===== config.mk =====
export PLATFORM = asap7
export DESIGN_NAME = fft1024_frame_io
export DESIGN_NICKNAME = d
export VERILOG_FILES = /design/src/rtl/fft1024_frame_io.sv
export SDC_FILE = /design/constraint.sdc
export NUM_CORES = 1
export LEC_CHECK = 0
export BUFFER_PORTS_ARGS = -buffer_cell BUFx2_ASAP7_75t_R
export CAP_MARGIN = 20
export CORE_MARGIN = 1
export CORE_UTILIZATION = 62
export CORNER = BC
export CTS_CLUSTER_DIAMETER = 8
export DETAILED_ROUTE_END_ITERATION = 6
export GPL_TIMING_DRIVEN = 0
export PLACE_DENSITY = 0.87
export SLEW_MARGIN = 20
export SYNTH_ARGS = -nofsm -noshare
export SYNTH_HDL_FRONTEND = slang
export SYNTH_SLANG_ARGS = --single-unit

===== constraint.sdc =====
# times in ps, capacitances in fF
create_clock -name clk -period 550 [get_ports clk]
set_input_delay 27.5 -clock clk [delete_from_list [all_inputs] [get_ports clk]]
set_output_delay 27.5 -clock clk [all_outputs]
set_load 1 [all_outputs]

===== src/rtl/fft1024_frame_io.sv =====
// Frame I/O wrapper for fft1024: bit-reversed load into the fft0/fft1 banks, engine
// start/finish handshake, and a credit-limited natural-order drain into a valid/ready stream.
module fft1024_frame_io #(
  parameter int READ_LATENCY = 1,
  parameter int FIFO_DEPTH   = 4
) (
  input  logic        clk,
  input  logic        rst,
  input  logic        in_valid,
  output logic        in_ready,
  input  logic [15:0] in_re,
  input  logic [15:0] in_im,
  output logic        out_valid,
  input  logic        out_ready,
  output logic [15:0] out_re,
  output logic [15:0] out_im,
  output logic        out_last,
  output logic        fft_start,
  input  logic        fft_finish,
  output logic        mem_sel,
  output logic        ce0,
  output logic        oce0,
  output logic        wre0,
  output logic [10:0] ad0,
  output logic [31:0] din0,
  input  logic [31:0] dout0,
  output logic        ce1,
  output logic        oce1,
  output logic        wre1,
  output logic [10:0] ad1,
  output logic [31:0] din1,
  input  logic [31:0] dout1
);

  localparam int PW = (FIFO_DEPTH > 1) ? $clog2(FIFO_DEPTH) : 1;
  localparam int CW = $clog2(FIFO_DEPTH + 1);

  typedef enum logic [2:0] {
    S_IDLE   = 3'd0,
    S_LOAD   = 3'd1,
    S_SETTLE = 3'd2,
    S_START  = 3'd3,
    S_WAIT   = 3'd4,
    S_DRAIN  = 3'd5
  } state_t;

  function automatic logic [9:0] bitrev10(input logic [9:0] v);
    logic [9:0] r;
    for (int b = 0; b < 10; b++) r[b] = v[9 - b];
    return r;
  endfunction

  function automatic logic [PW-1:0] ptr_inc(input logic [PW-1:0] p);
    return (p == PW'(FIFO_DEPTH - 1)) ? {PW{1'b0}} : p + PW'(1);
  endfunction

  state_t             state_r;
  logic [9:0]         s_cnt_r;
  logic [10:0]        rd_cnt_r;
  logic [9:0]         pop_cnt_r;
  logic               settle_r;
  logic               fin_prev_r;
  logic               in_ready_r;
  logic               fft_start_r;
  logic               mem_sel_r;
  logic               ce0_r, oce0_r, wre0_r, ce1_r, oce1_r, wre1_r;
  logic [10:0]        ad0_r, ad1_r;
  logic [31:0]        din0_r, din1_r;

  logic [31:0]        fifo_mem_r [FIFO_DEPTH];
  logic [PW-1:0]      wr_ptr_r, rd_ptr_r;
  logic [CW-1:0]      occ_r;
  logic [READ_LATENCY:0] pipe_vld_r;
  logic [READ_LATENCY:0] pipe_bank_r;

  logic [7:0]         inflight_s;
  logic [7:0]         credit_s;
  logic               pop_s;
  logic               push_s;
  logic               issue_s;
  logic               accept_s;
  logic [9:0]         wr_idx_s;
  logic [31:0]        push_data_s;
  logic [31:0]        head_s;

  // Credit accounting: a new read may issue only if it is guaranteed a FIFO slot on return.
  always_comb begin
    inflight_s = 8'd0;
    for (int b = 0; b <= READ_LATENCY; b++) inflight_s = inflight_s + {7'd0, pipe_vld_r[b]};
    pop_s       = (occ_r != {CW{1'b0}}) && out_ready;
    credit_s    = 8'(occ_r) + inflight_s - {7'd0, pop_s};
    issue_s     = (state_r == S_DRAIN) && !rd_cnt_r[10] && (credit_s < 8'(FIFO_DEPTH));
    push_s      = pipe_vld_r[READ_LATENCY];
    push_data_s = pipe_bank_r[READ_LATENCY] ? dout1 : dout0;
    accept_s    = (state_r == S_LOAD) && in_valid && in_ready_r;
    wr_idx_s    = bitrev10(s_cnt_r);
    head_s      = fifo_mem_r[rd_ptr_r];
  end

  // Frame sequencer with registered handshake and bank-port outputs.
  always_ff @(posedge clk or posedge rst) begin
    if (rst) begin
      state_r     <= S_IDLE;
      s_cnt_r     <= 10'd0;
      rd_cnt_r    <= 11'd0;
      pop_cnt_r   <= 10'd0;
      settle_r    <= 1'b0;
      fin_prev_r  <= 1'b0;
      in_ready_r  <= 1'b0;
      fft_start_r <= 1'b0;
      mem_sel_r   <= 1'b0;
      ce0_r <= 1'b0; oce0_r <= 1'b0; wre0_r <= 1'b0; ad0_r <= 11'd0; din0_r <= 32'd0;
      ce1_r <= 1'b0; oce1_r <= 1'b0; wre1_r <= 1'b0; ad1_r <= 11'd0; din1_r <= 32'd0;
    end else begin
      fin_prev_r  <= fft_finish;
      fft_start_r <= 1'b0;
      ce0_r <= 1'b0; oce0_r <= 1'b0; wre0_r <= 1'b0; ad0_r <= 11'd0; din0_r <= 32'd0;
      ce1_r <= 1'b0; oce1_r <= 1'b0; wre1_r <= 1'b0; ad1_r <= 11'd0; din1_r <= 32'd0;
      case (state_r)
        S_IDLE: begin
          state_r    <= S_LOAD;
          in_ready_r <= 1'b1;
          s_cnt_r    <= 10'd0;
        end
        S_LOAD: begin
          if (accept_s) begin
            if (wr_idx_s[9]) begin
              ce1_r <= 1'b1; wre1_r <= 1'b1;
              ad1_r <= {2'b00, wr_idx_s[8:0]}; din1_r <= {in_re, in_im};
            end else begin
              ce0_r <= 1'b1; wre0_r <= 1'b1;
              ad0_r <= {2'b00, wr_idx_s[8:0]}; din0_r <= {in_re, in_im};
            end
            if (s_cnt_r == 10'd1023) begin
              in_ready_r <= 1'b0;
              settle_r   <= 1'b0;
              state_r    <= S_SETTLE;
            end else begin
              s_cnt_r <= s_cnt_r + 10'd1;
            end
          end else begin
            s_cnt_r <= s_cnt_r;
          end
        end
        // Two quiet cycles: the last write is on the port, then the bank settles.
        S_SETTLE: begin
          if (settle_r) begin
            state_r     <= S_START;
            fft_start_r <= 1'b1;
            mem_sel_r   <= 1'b1;
          end else begin
            settle_r <= 1'b1;
          end
        end
        S_START: begin
          state_r <= S_WAIT;
        end
        S_WAIT: begin
          if (fft_finish && !fin_prev_r) begin
            state_r   <= S_DRAIN;
            mem_sel_r <= 1'b0;
            rd_cnt_r  <= 11'd0;
            pop_cnt_r <= 10'd0;
          end else begin
            state_r <= S_WAIT;
          end
        end
        S_DRAIN: begin
          if (issue_s) begin
            if (rd_cnt_r[9]) begin
              ce1_r <= 1'b1; oce1_r <= 1'b1; ad1_r <= {2'b00, rd_cnt_r[8:0]};
            end else begin
              ce0_r <= 1'b1; oce0_r <= 1'b1; ad0_r <= {2'b00, rd_cnt_r[8:0]};
            end
            rd_cnt_r <= rd_cnt_r + 11'd1;
          end else begin
            rd_cnt_r <= rd_cnt_r;
          end
          if (pop_s) begin
            pop_cnt_r <= pop_cnt_r + 10'd1;
            if (pop_cnt_r == 10'd1023) begin
              state_r    <= S_LOAD;
              in_ready_r <= 1'b1;
              s_cnt_r    <= 10'd0;
            end else begin
              state_r <= S_DRAIN;
            end
          end else begin
            pop_cnt_r <= pop_cnt_r;
          end
        end
        default: begin
          state_r <= S_IDLE;
        end
      endcase
    end
  end

  // Read-return tracking and FIFO pointers; the bank tag rides alongside each read.
  always_ff @(posedge clk or posedge rst) begin
    if (rst) begin
      pipe_vld_r  <= '0;
      pipe_bank_r <= '0;
      wr_ptr_r    <= {PW{1'b0}};
      rd_ptr_r    <= {PW{1'b0}};
      occ_r       <= {CW{1'b0}};
    end else begin
      pipe_vld_r  <= {pipe_vld_r[READ_LATENCY-1:0], issue_s};
      pipe_bank_r <= {pipe_bank_r[READ_LATENCY-1:0], rd_cnt_r[9]};
      if (push_s) wr_ptr_r <= ptr_inc(wr_ptr_r);
      if (pop_s)  rd_ptr_r <= ptr_inc(rd_ptr_r);
      case ({push_s, pop_s})
        2'b10:   occ_r <= occ_r + CW'(1);
        2'b01:   occ_r <= occ_r - CW'(1);
        default: occ_r <= occ_r;
      endcase
    end
  end

  // FIFO storage; contents are only visible through the occupancy-gated outputs.
  always_ff @(posedge clk) begin
    if (push_s) fifo_mem_r[wr_ptr_r] <= push_data_s;
  end

  assign in_ready  = in_ready_r;
  assign out_valid = (occ_r != {CW{1'b0}});
  assign out_re    = out_valid ? head_s[31:16] : 16'd0;
  assign out_im    = out_valid ? head_s[15:0]  : 16'd0;
  assign out_last  = out_valid && (pop_cnt_r == 10'd1023);
  assign fft_start = fft_start_r;
  assign mem_sel   = mem_sel_r;
  assign ce0 = ce0_r; assign oce0 = oce0_r; assign wre0 = wre0_r; assign ad0 = ad0_r; assign din0 = din0_r;
  assign ce1 = ce1_r; assign oce1 = oce1_r; assign wre1 = wre1_r; assign ad1 = ad1_r; assign din1 = din1_r;

endmodule

==> impl_metrics.toml, run 1 <==
[run_status]
status = "completed"

[run]
maxCapViolCount = 0

[floorplanning]
num_rows = 63
fp.dieW_um = 19.2
dieArea_um2 = 369
start_util_pct = 63.0
die_y_um = 19.2
num_io_pins = 230
coreArea_um2 = 291

[critical_path]
critPathMaxFanout = 10
r2r_cells = 10
r2r-end = "din0[18]$_DFF_PP0_"
critPathSlowestCell = "DFFASRHQNx1"
regToRegStartpoint = "pop_cnt_r[2]$_DFFE_PP0P_"
path_cells = "OR4x1, OR5x2, OA21x2, BUFx6f, OR3x1, BUFx6f, INVx8, BUFx12f, AND2x4, BUFx2"
arrival_ps = 353
end_kind = "flop"
crit_type = "reg -> reg"
path_common_cell = "BUFx6f"
r2r_slack_ps = 255
critical_path.max_stage_delay_ps = 57
critPathLaunchType = "flop"
crit_required_ps = 608

[logic_synthesis]
syn_inst = 1318
ys_seq_area_share_pct = 48.9
synth.yosys.warnings = 1
yosys.cell_types.count = 42
yosys_register_bits = 266
netlist_area_um2 = 183
avgSynthCellArea_um2 = 0.139

[grt]
grt_pass1_vias = 13988
grt_use_m3_pct = 34.7
use_m4_pct = 3.02
grt_usage_pct = 15.4
top_usage_layer = "M3"
grtUsagem2_pct = 33.2
grt-ovfl-total = 0
grt_pass1_wl_mm = 7.26
grt_max_degree = 46

[min_path]
whs_endpoint = "fifo_mem_r[2][11]$_DFFE_PP_"
whs_path_depth = 4
hp-class = "in -> reg"
min_from = "dout1[11]"

[sta]
maxSlewHeadroom_pct = 73.6
skew_ps = 4.86
drv_slew = 0
setup_violations = 0
period_needed_ps = 295
maxClockFrequency_mhz = 3390
worstMarginPinSlew_ps = 84.5
fin_tns_setup_ps = 0
rsz0062_at_grt = "no"
hold_viol_final = 0
fin_crit_sh_pct = 53.6

[power_and_ir_drop]
ir_drop_v = 0.00376
cellPowerDensity_mw_per_mm2 = 8380
p_leak_nw = 141
power.total_mw = 1.99

[place]
io_buffers = 224
gp_congestion = 0.582
hpwlAfterDp_mm = 2.78

[routing]
drt-wirelength-per-cell_um = 2.24
drtIter0Drc = 314
vias_per_cell = 7.02
vias = 14918
dr.pass1.iters = 4
finalWirelength_mm = 4.76
postRouteAntennaNets = 0
drc_errors = 0

[clocking]
clk_latency_ps = 75
numCtsBuffers = 30
hold_buffers = 253
cts_tree = "built"
clk_pin_slew_worst_paths_ps = 12
cts_max_level = 1
root_buffer = "BUFx4"
cts_setup_buffers = 0
cts_resized = 0
cts_sinks = 266
clockBufferDepth = 3

[final_layout]
drive_above_1_share_pct = 50.5
area_growth_pct = 29.4
num-fill-cells = 1166
diodes = 0
nets = 2082
final_cell_mix = "BUFx2 (590), NAND2x1 (208), INVx1 (190)"
final_common_cell = "BUFx2"
==> where the power goes <==
| group | leakage (nW) | switching, mW | internal, mW |
|---|---|---|---|
| clock network | 6.33 | 0.258 | 0.338 |
| registers | 36.2 | 0.0178 | 0.659 |
| logic | 98.0 | 0.345 | 0.370 |
| total | 141 | 0.621 | 1.37 |
==> registers in the layout (all words and copies together) (netlist names), 2 cells and up <==
name / cells
ad0: 9
ad1: 9
din0: 32
din1: 32
fifo_mem_r: 128
occ_r: 3
pipe_bank_r: 2
pipe_vld_r: 2
pop_cnt_r: 10
rd_cnt_r: 11
rd_ptr_r: 2
s_cnt_r: 10
state_r: 3
wr_ptr_r: 2
==> cells by family (layout without fill, tap and decap cells) <==
group / after synthesis / count (layout) / share of synthesized area (%)
AND/OR/NAND/NOR: 398 / 398 / 20.3
AO/OA/AOI/OAI: 356 / 356 / 21.3
flip-flops: 266 / 266 / 48.9
XOR/XNOR: 7 / 7 / 0.612
buffers and inverters: 289 / 831 / 8.90
other: 2 / 142 / 0.0477
==> cell type report <==
class                   count  area, µm²  share of cell area, %
flip-flops and latches    266       89.6                   37.8
multi-input cells         761       77.3                   32.6
repair buffers            491       36.5                   15.4
inverters                 192       8.53                   3.59
plain buffers              97       7.81                   3.29
clock buffers              50       7.44                   3.13
tie cells                 142       6.21                   2.62
well taps                 126       3.67                   1.55
clock inverters             1      0.102                 0.0430
==> synth_stat cells (all sizes together) <==
master | count | area share, %
AO221 | 1 | 0.080
AO31 | 1 | 0.13
OR5 | 5 | 0.33
AND5 | 4 | 0.25
AND3 | 20 | 0.95
OAI21 | 19 | 1.2
OA21 | 176 | 9.8
NAND3 | 1 | 0.087
TIELO | 1 | 0.024
DFFASRHQN | 138 | 29
AOI211 | 5 | 0.48
OAI22 | 16 | 1.3
BUF | 97 | 4.3
AOI22 | 2 | 0.16
AOI21 | 5 | 0.32
OR4 | 12 | 0.67
OR3 | 30 | 1.4
NOR2 | 7 | 0.33
INV | 192 | 4.6
AO211 | 1 | 0.13
AND4 | 2 | 0.11
DFFHQN | 128 | 20
NAND2 | 208 | 9.9
OA31 | 2 | 0.24
NOR3 | 1 | 0.087
AND2 | 102 | 5.8
OR2 | 6 | 0.29
OA211 | 71 | 4.5
XOR2 | 1 | 0.087
TIEHI | 1 | 0.024
XNOR2 | 6 | 0.52
AO22 | 5 | 0.36
AO32 | 7 | 0.45
AO21 | 44 | 2.1
AO33 | 1 | 0.080
==> routing by layer <==
layer	part of all wire, %	wire, µm	up-vias
M6	0	0	0
M1	-	-	5449
M4	13	631	215
M5	4.0	192	0
M3	52	2490	1333
M7	0	0	-
M2	30	1450	7921
==> through the flow <==
stage	instance area, µm²	hold WS (ps)	util (%)	std cells	setup WS [ps]
floorplan	189	17.5	-	1458	265
finish	237	3.60	81.5	2126	255
global placement	210	31.1	71.9	1808	198
CTS	236	0.102	81.2	2115	261
global route	237	0.215	81.5	2126	248
detailed placement	210	31.1	72.3	1811	277
==> worst max-delay path by stage <==
stage	startpoint	to	slack, ps
3_3_place_gp	rst	pop_cnt_r[6]$_DFFE_PP0P_	198
6_report	pop_cnt_r[2]$_DFFE_PP0P_	din0[18]$_DFF_PP0_	255
5_1_grt	occ_r[0]$_DFFE_PP0P_	din0[23]$_DFF_PP0_	248
2_1_floorplan	rst	ad0[0]$_DFF_PP0_	265
3_5_place_dp	pop_cnt_r[2]$_DFFE_PP0P_	din0[3]$_DFF_PP0_	277
4_1_cts	pop_cnt_r[2]$_DFFE_PP0P_	din0[14]$_DFF_PP0_	261
==> critical path: cells and delay by family (launching register included) <==
family,cells,cell delay (ps)
buffers and inverters,5,74
DFF,1,57
AOI/OAI and AO/OA,1,23
and+or+nand+nor,4,116
(Power assumes the default switching activity.)
==> run 2: changes to the inputs <==
- CORE_UTILIZATION: 62 -> 52
- PLACE_DENSITY: 0.87 -> 0.78
- clock period: 550 -> 250 ps (I/O delays scaled with it)
==> impl_metrics.toml, run 2 (same netlist as run 1, synthesis figures left out) <==
[critical_path]
critPathSlowestCell = "DFFASRHQNx1"
path_cells = "BUFx6f, BUFx6f, NAND2x1, OA211x2, OA21x2, BUFx2"
end_kind = "output port"
critPathMaxFanout = 10
crit_buf_inv = 3
r2r_slack_ps = 7
cp_top_family = "buffers and inverters"
critical_path.max_stage_delay_ps = 49
path_depth = 6
crit_required_ps = 238
path_common_cell = "BUFx6f"
critPathLaunchType = "flop"
r2r-end = "rd_cnt_r[2]$_DFFE_PP0P_"
arrival_ps = 235
regToRegStartpoint = "occ_r[0]$_DFFE_PP0P_"
crit_type = "reg -> out"
r2r_cells = 8

[final_layout]
final_common_cell = "BUFx2"
diodes = 0
nets = 2175
top_register = "fifo_mem_r"
area_growth_pct = 34.5
drive_above_1_share_pct = 53.1
final_cell_mix = "BUFx2 (635), NAND2x1 (207), INVx1 (187)"
utilization_pct = 70.6
largest_reg_flops = 128
stdcell_area_um2 = 247

[clocking]
root_buffer = "BUFx4"
clockBufferDepth = 3
clk_pin_slew_worst_paths_ps = 13
cts_tree = "built"
cts_sinks = 266
numCtsBuffers = 30
clk_latency_ps = 76
cts_max_level = 1

[sta]
hold_viol_final = 0
skew_ps = 6.03
fin_crit_sh_pct = 99.0
maxSlewHeadroom_pct = 60.5
period_needed_ps = 248
worstMarginPinSlew_ps = 126
setup_violations = 0
rsz0062_at_grt = "yes"
drv_slew = 0
maxClockFrequency_mhz = 4040
layout_setup_ws_ps = 2.45

[routing]
postRouteAntennaNets = 0
m3_length_mm = 2.29
drtIter0Drc = 335
vias_per_cell = 6.57
route.m4.wl_um = 449
drt-wirelength-per-cell_um = 2.00
wl_m2_mm = 1.55
vias = 14677
finalWirelength_mm = 4.46
dr.pass1.iters = 4
drc_errors = 0

[grt]
grt_pass1_wl_mm = 6.99
grt_pass1_vias = 14003
grt-ovfl-total = 0
grt_max_degree = 65
grt_usage_pct = 12.3

[place]
hpwlAfterDp_mm = 2.82
gp_congestion = 0.561
post-place-ws_ps = -22.7
io_buffers = 224
dpl-instance-area_um2 = 211

[floorplanning]
num_io_pins = 230
dieArea_um2 = 432
start_util_pct = 52.5
die_y_um = 20.8
num_rows = 69
coreArea_um2 = 349
fp.dieW_um = 20.8

[run]
maxCapViolCount = 0

[power_and_ir_drop]
p_leak_nw = 148
ir_drop_v = 0.00805
cellPowerDensity_mw_per_mm2 = 18500

[min_path]
whs_path_depth = 6
hp-class = "in -> reg"
whs_endpoint = "fifo_mem_r[3][21]$_DFFE_PP_"
min_from = "dout1[21]"

[run_status]
status = "completed"
==> run 2: changes by cell type in the layout (fill, tap and decap cells not counted), sizes merged <==
| cell | previous run | this run |
|---|---|---|
| BUF | 638 | 734 |
==> run 2: repair_timing <==
item | CTS | global route
setup endpoints to repair | 109 | 98
hold endpoints to repair | 349 | 6
gates cloned | 0 | 1
hold buffers | 337 | 5
gates resized for setup | 32 | 21
setup buffers | 10 | 7
pin swaps | 23 | 4
==> run 2: report_power, final <==
part	leakage (nW)	switching, mW	internal (mW)
logic	105	0.771	0.897
clock network	7.15	0.574	0.839
registers	36.2	0.0366	1.45
==> run 2: how the worst max path moves through the flow <==
stage / startpoint / end / slack, ps
after floorplan: pop_cnt_r[2]$_DFFE_PP0P_ / din0[10]$_DFF_PP0_ / -4
after CTS: rd_ptr_r[1]$_DFFE_PP0P_ / out_im[2] / -3
final: rd_ptr_r[1]$_DFFE_PP0P_ / out_im[7] / 2
after global routing: rd_ptr_r[1]$_DFFE_PP0P_ / out_re[9] / -8
after global placement: pop_cnt_r[2]$_DFFE_PP0P_ / din0[7]$_DFF_PP0_ / -22
after detailed placement: pop_cnt_r[2]$_DFFE_PP0P_ / din0[7]$_DFF_PP0_ / -23
==> run 2: final cells by class <==
type	instances	area [µm²]
buffer	95	8.38
clock buffer	53	8.33
clock inverter	1	0.0729
fill	1629	102
inverter	192	8.59
multi-input combinational	761	77.6
sequential	266	89.6
tap	138	4.02
tie	142	6.21
timing repair buffer	586	43.7
==> run 2: worst min-delay path, cell delays in order <==
cell and delay [ps]:
BUFx2 10, BUFx2 12, BUFx2 12, AO21x1 13
BUFx2 15, OA21x2 17
==> run 2: layer usage <==
metal  up-vias  GRT usage, %  part of all wire (%)
M7           -             0                     0
M6           0             0                 0.045
M5           3          3.09                   3.9
M4         185          2.21                    10
M3         967          26.7                    51
M2        7885          27.9                    35
M1        5637             -                     -
==> run 2: per-stage QoR <==
stage | hold slack (ps) | setup TNS, ps | std cells | power (mW)
after global routing | 0.127 | -183 | 2234 | 4.69
after CTS | 0.292 | -64.4 | 2223 | 4.52
final | 3.55 | 0 | 2234 | 4.57
after floorplan | 2.53 | -107 | 1458 | 2.58
after detailed placement | 16.8 | -1168 | 1822 | 2.97
after global placement | 16.6 | -1122 | 1820 | 2.96
==> run 3: changes to the inputs <==
- REMOVE_ABC_BUFFERS: unset -> 1
==> impl_metrics.toml, run 3 (same netlist as run 1, synthesis figures left out) <==
[floorplanning]
coreArea_um2 = 349
dieArea_um2 = 432
start_util_pct = 52.5
die_y_um = 20.8
fp.dieW_um = 20.8
num_rows = 69
num_io_pins = 230

[sta]
skew_ps = 6.29
whs_ps = 3.45
period_needed_ps = 252
layout_setup_ws_ps = -1.52
maxSlewHeadroom_pct = 58.4
drv_slew = 0
fin_tns_setup_ps = -10.2
hold_viol_final = 0
rsz0062_at_grt = "yes"
setup_violations = 11
maxClockFrequency_mhz = 3980
fin_crit_sh_pct = 101
worstMarginPinSlew_ps = 133

[final_layout]
area_growth_pct = 36.3
final_cell_mix = "BUFx2 (553), NAND2x1 (187), INVx1 (184)"
nets = 2140
diodes = 0
final_common_cell = "BUFx2"
top_register = "fifo_mem_r"
drive_above_1_share_pct = 53.7
largest_reg_flops = 128

[place]
hpwlAfterDp_mm = 2.38
io_buffers = 225
gp_congestion = 0.551

[power_and_ir_drop]
pwr-share-seq_pct = 32.1
p_switching_mw = 1.44
cellPowerDensity_mw_per_mm2 = 18900
ir_drop_v = 0.00665
switching_share_pct = 30.5
clock_power_share_pct = 26.6
p_leak_nw = 156
power.total_mw = 4.72
power_frac_comb_pct = 41.2
power.internal_mw = 3.28

[routing]
vias = 14553
drtIter0Drc = 351
vias_per_cell = 6.62
postRouteAntennaNets = 0
drc_errors = 0
finalWirelength_mm = 4.31
dr.pass1.iters = 4
drt-wirelength-per-cell_um = 1.96

[critical_path]
critical_path.max_stage_delay_ps = 45
critPathSlowestCell = "DFFASRHQNx1"
path_common_cell = "BUFx12f"
path_cells = "BUFx12, BUFx12f, BUFx12f, NAND2x2, OA211x2, OA21x2, BUFx3"
arrival_ps = 239
crit_type = "reg -> out"
r2r-end = "ad0[0]$_DFF_PP0_"
crit_required_ps = 238
critPathMaxFanout = 7
end_kind = "output port"
regToRegStartpoint = "pop_cnt_r[4]$_DFFE_PP0P_"
critPathLaunchType = "flop"
r2r_slack_ps = 2
r2r_cells = 6

[clocking]
cts_tree = "built"
cts_max_level = 1
root_buffer = "BUFx4"
clockBufferDepth = 3
cts_sinks = 266
clk_latency_ps = 76
clk_pin_slew_worst_paths_ps = 13
numCtsBuffers = 30

[grt]
grt-ovfl-total = 0
grt_max_degree = 45
grt_pass1_vias = 13781
grt_usage_pct = 11.9
grt_pass1_wl_mm = 6.75

[run_status]
violations = "setup timing"
status = "complete, but fails checks"

[run]
maxCapViolCount = 0

[min_path]
whs_path_depth = 6
hp-class = "in -> reg"
min_from = "dout0[16]"
whs_endpoint = "fifo_mem_r[1][16]$_DFFE_PP_"
[run 3: changes by cell type in the layout (fill, tap and decap cells not counted), moves of 8 or more]
cell / before / now
BUFx12f: 4 / 14
BUFx16f: 2 / 10
BUFx2: 635 / 553
BUFx3: 36 / 56
NAND2x1: 207 / 187
NAND2x2: 1 / 21
[run 3: final cells by class]
| class | instances | area [µm²] |
|---|---|---|
| clock inverters | 1 | 0.0729 |
| inverters | 192 | 8.72 |
| multi-input cells | 762 | 79.3 |
| flip-flops and latches | 266 | 89.6 |
| tie cells | 142 | 6.21 |
| well taps | 138 | 4.02 |
| repair inverters | 3 | 0.306 |
| fillers | 1564 | 99.2 |
| clock buffers | 53 | 7.19 |
| repair buffers | 642 | 54.4 |
[run 3: timing repair]
action                                  CTS  global route
gates resized for setup                  89            27
endpoints found under the setup margin  284           116
hold endpoints to repair                275             3
pin swaps                                51            46
hold buffers                            336             2
cloned                                    9             2
setup buffers                            43            11
[run 3: layer usage]
metal | vias up | global-route usage (%) | routed length (µm)
M7 | - | 0 | 0
M6 | 2 | 0 | 0
M5 | 2 | 3.71 | 213
M4 | 217 | 2.30 | 429
M3 | 984 | 26.2 | 2250
M2 | 7780 | 25.4 | 1410
M1 | 5568 | - | -
[run 3: how the worst max path moves through the flow]
stage,start,end,slack (ps),cells after the start
finish,rd_ptr_r[1]$_DFFE_PP0P_,out_im[6],-2,7
global route,rd_ptr_r[1]$_DFFE_PP0P_,out_re[10],-14,7
CTS,rd_ptr_r[1]$_DFFE_PP0P_,out_im[13],-7,8
detailed placement,occ_r[0]$_DFFE_PP0P_,din0[31]$_DFF_PP0_,-149,6
global placement,rd_ptr_r[1]$_DFFE_PP0P_,out_re[8],-233,3
floorplan,rd_ptr_r[1]$_DFFE_PP0P_,out_im[0],-161,2
[run 3: critical path, delay by kind of cell, from the launching register on]
| family | cells | cell delay, ps |
|---|---|---|
| AOI/OAI and AO/OA | 2 | 44 |
| buffers and inverters | 4 | 65 |
| and+or+nand+nor | 1 | 6 |
| DFF | 1 | 45 |
[run 3: power groups by stage]
stage,clock network [mW],logic [mW],registers (mW)
floorplan,0,0.827,1.65
global route,1.32,2.02,1.52
CTS,1.26,1.86,1.52
finish,1.26,1.95,1.52
detailed placement,0,1.35,1.61
global placement,0,1.05,1.66
[run 3: metrics by stage]
stage	cell area (µm²)	setup WS, ps	utilization, %	std cells
2_1_floorplan	182	-161	-	1361
3_3_place_gp	202	-233	57.9	1724
3_5_place_dp	207	-149	59.3	1743
4_1_cts	247	-7.46	70.9	2185
5_1_grt	250	-14.0	71.6	2199
6_report	250	-1.52	71.6	2199
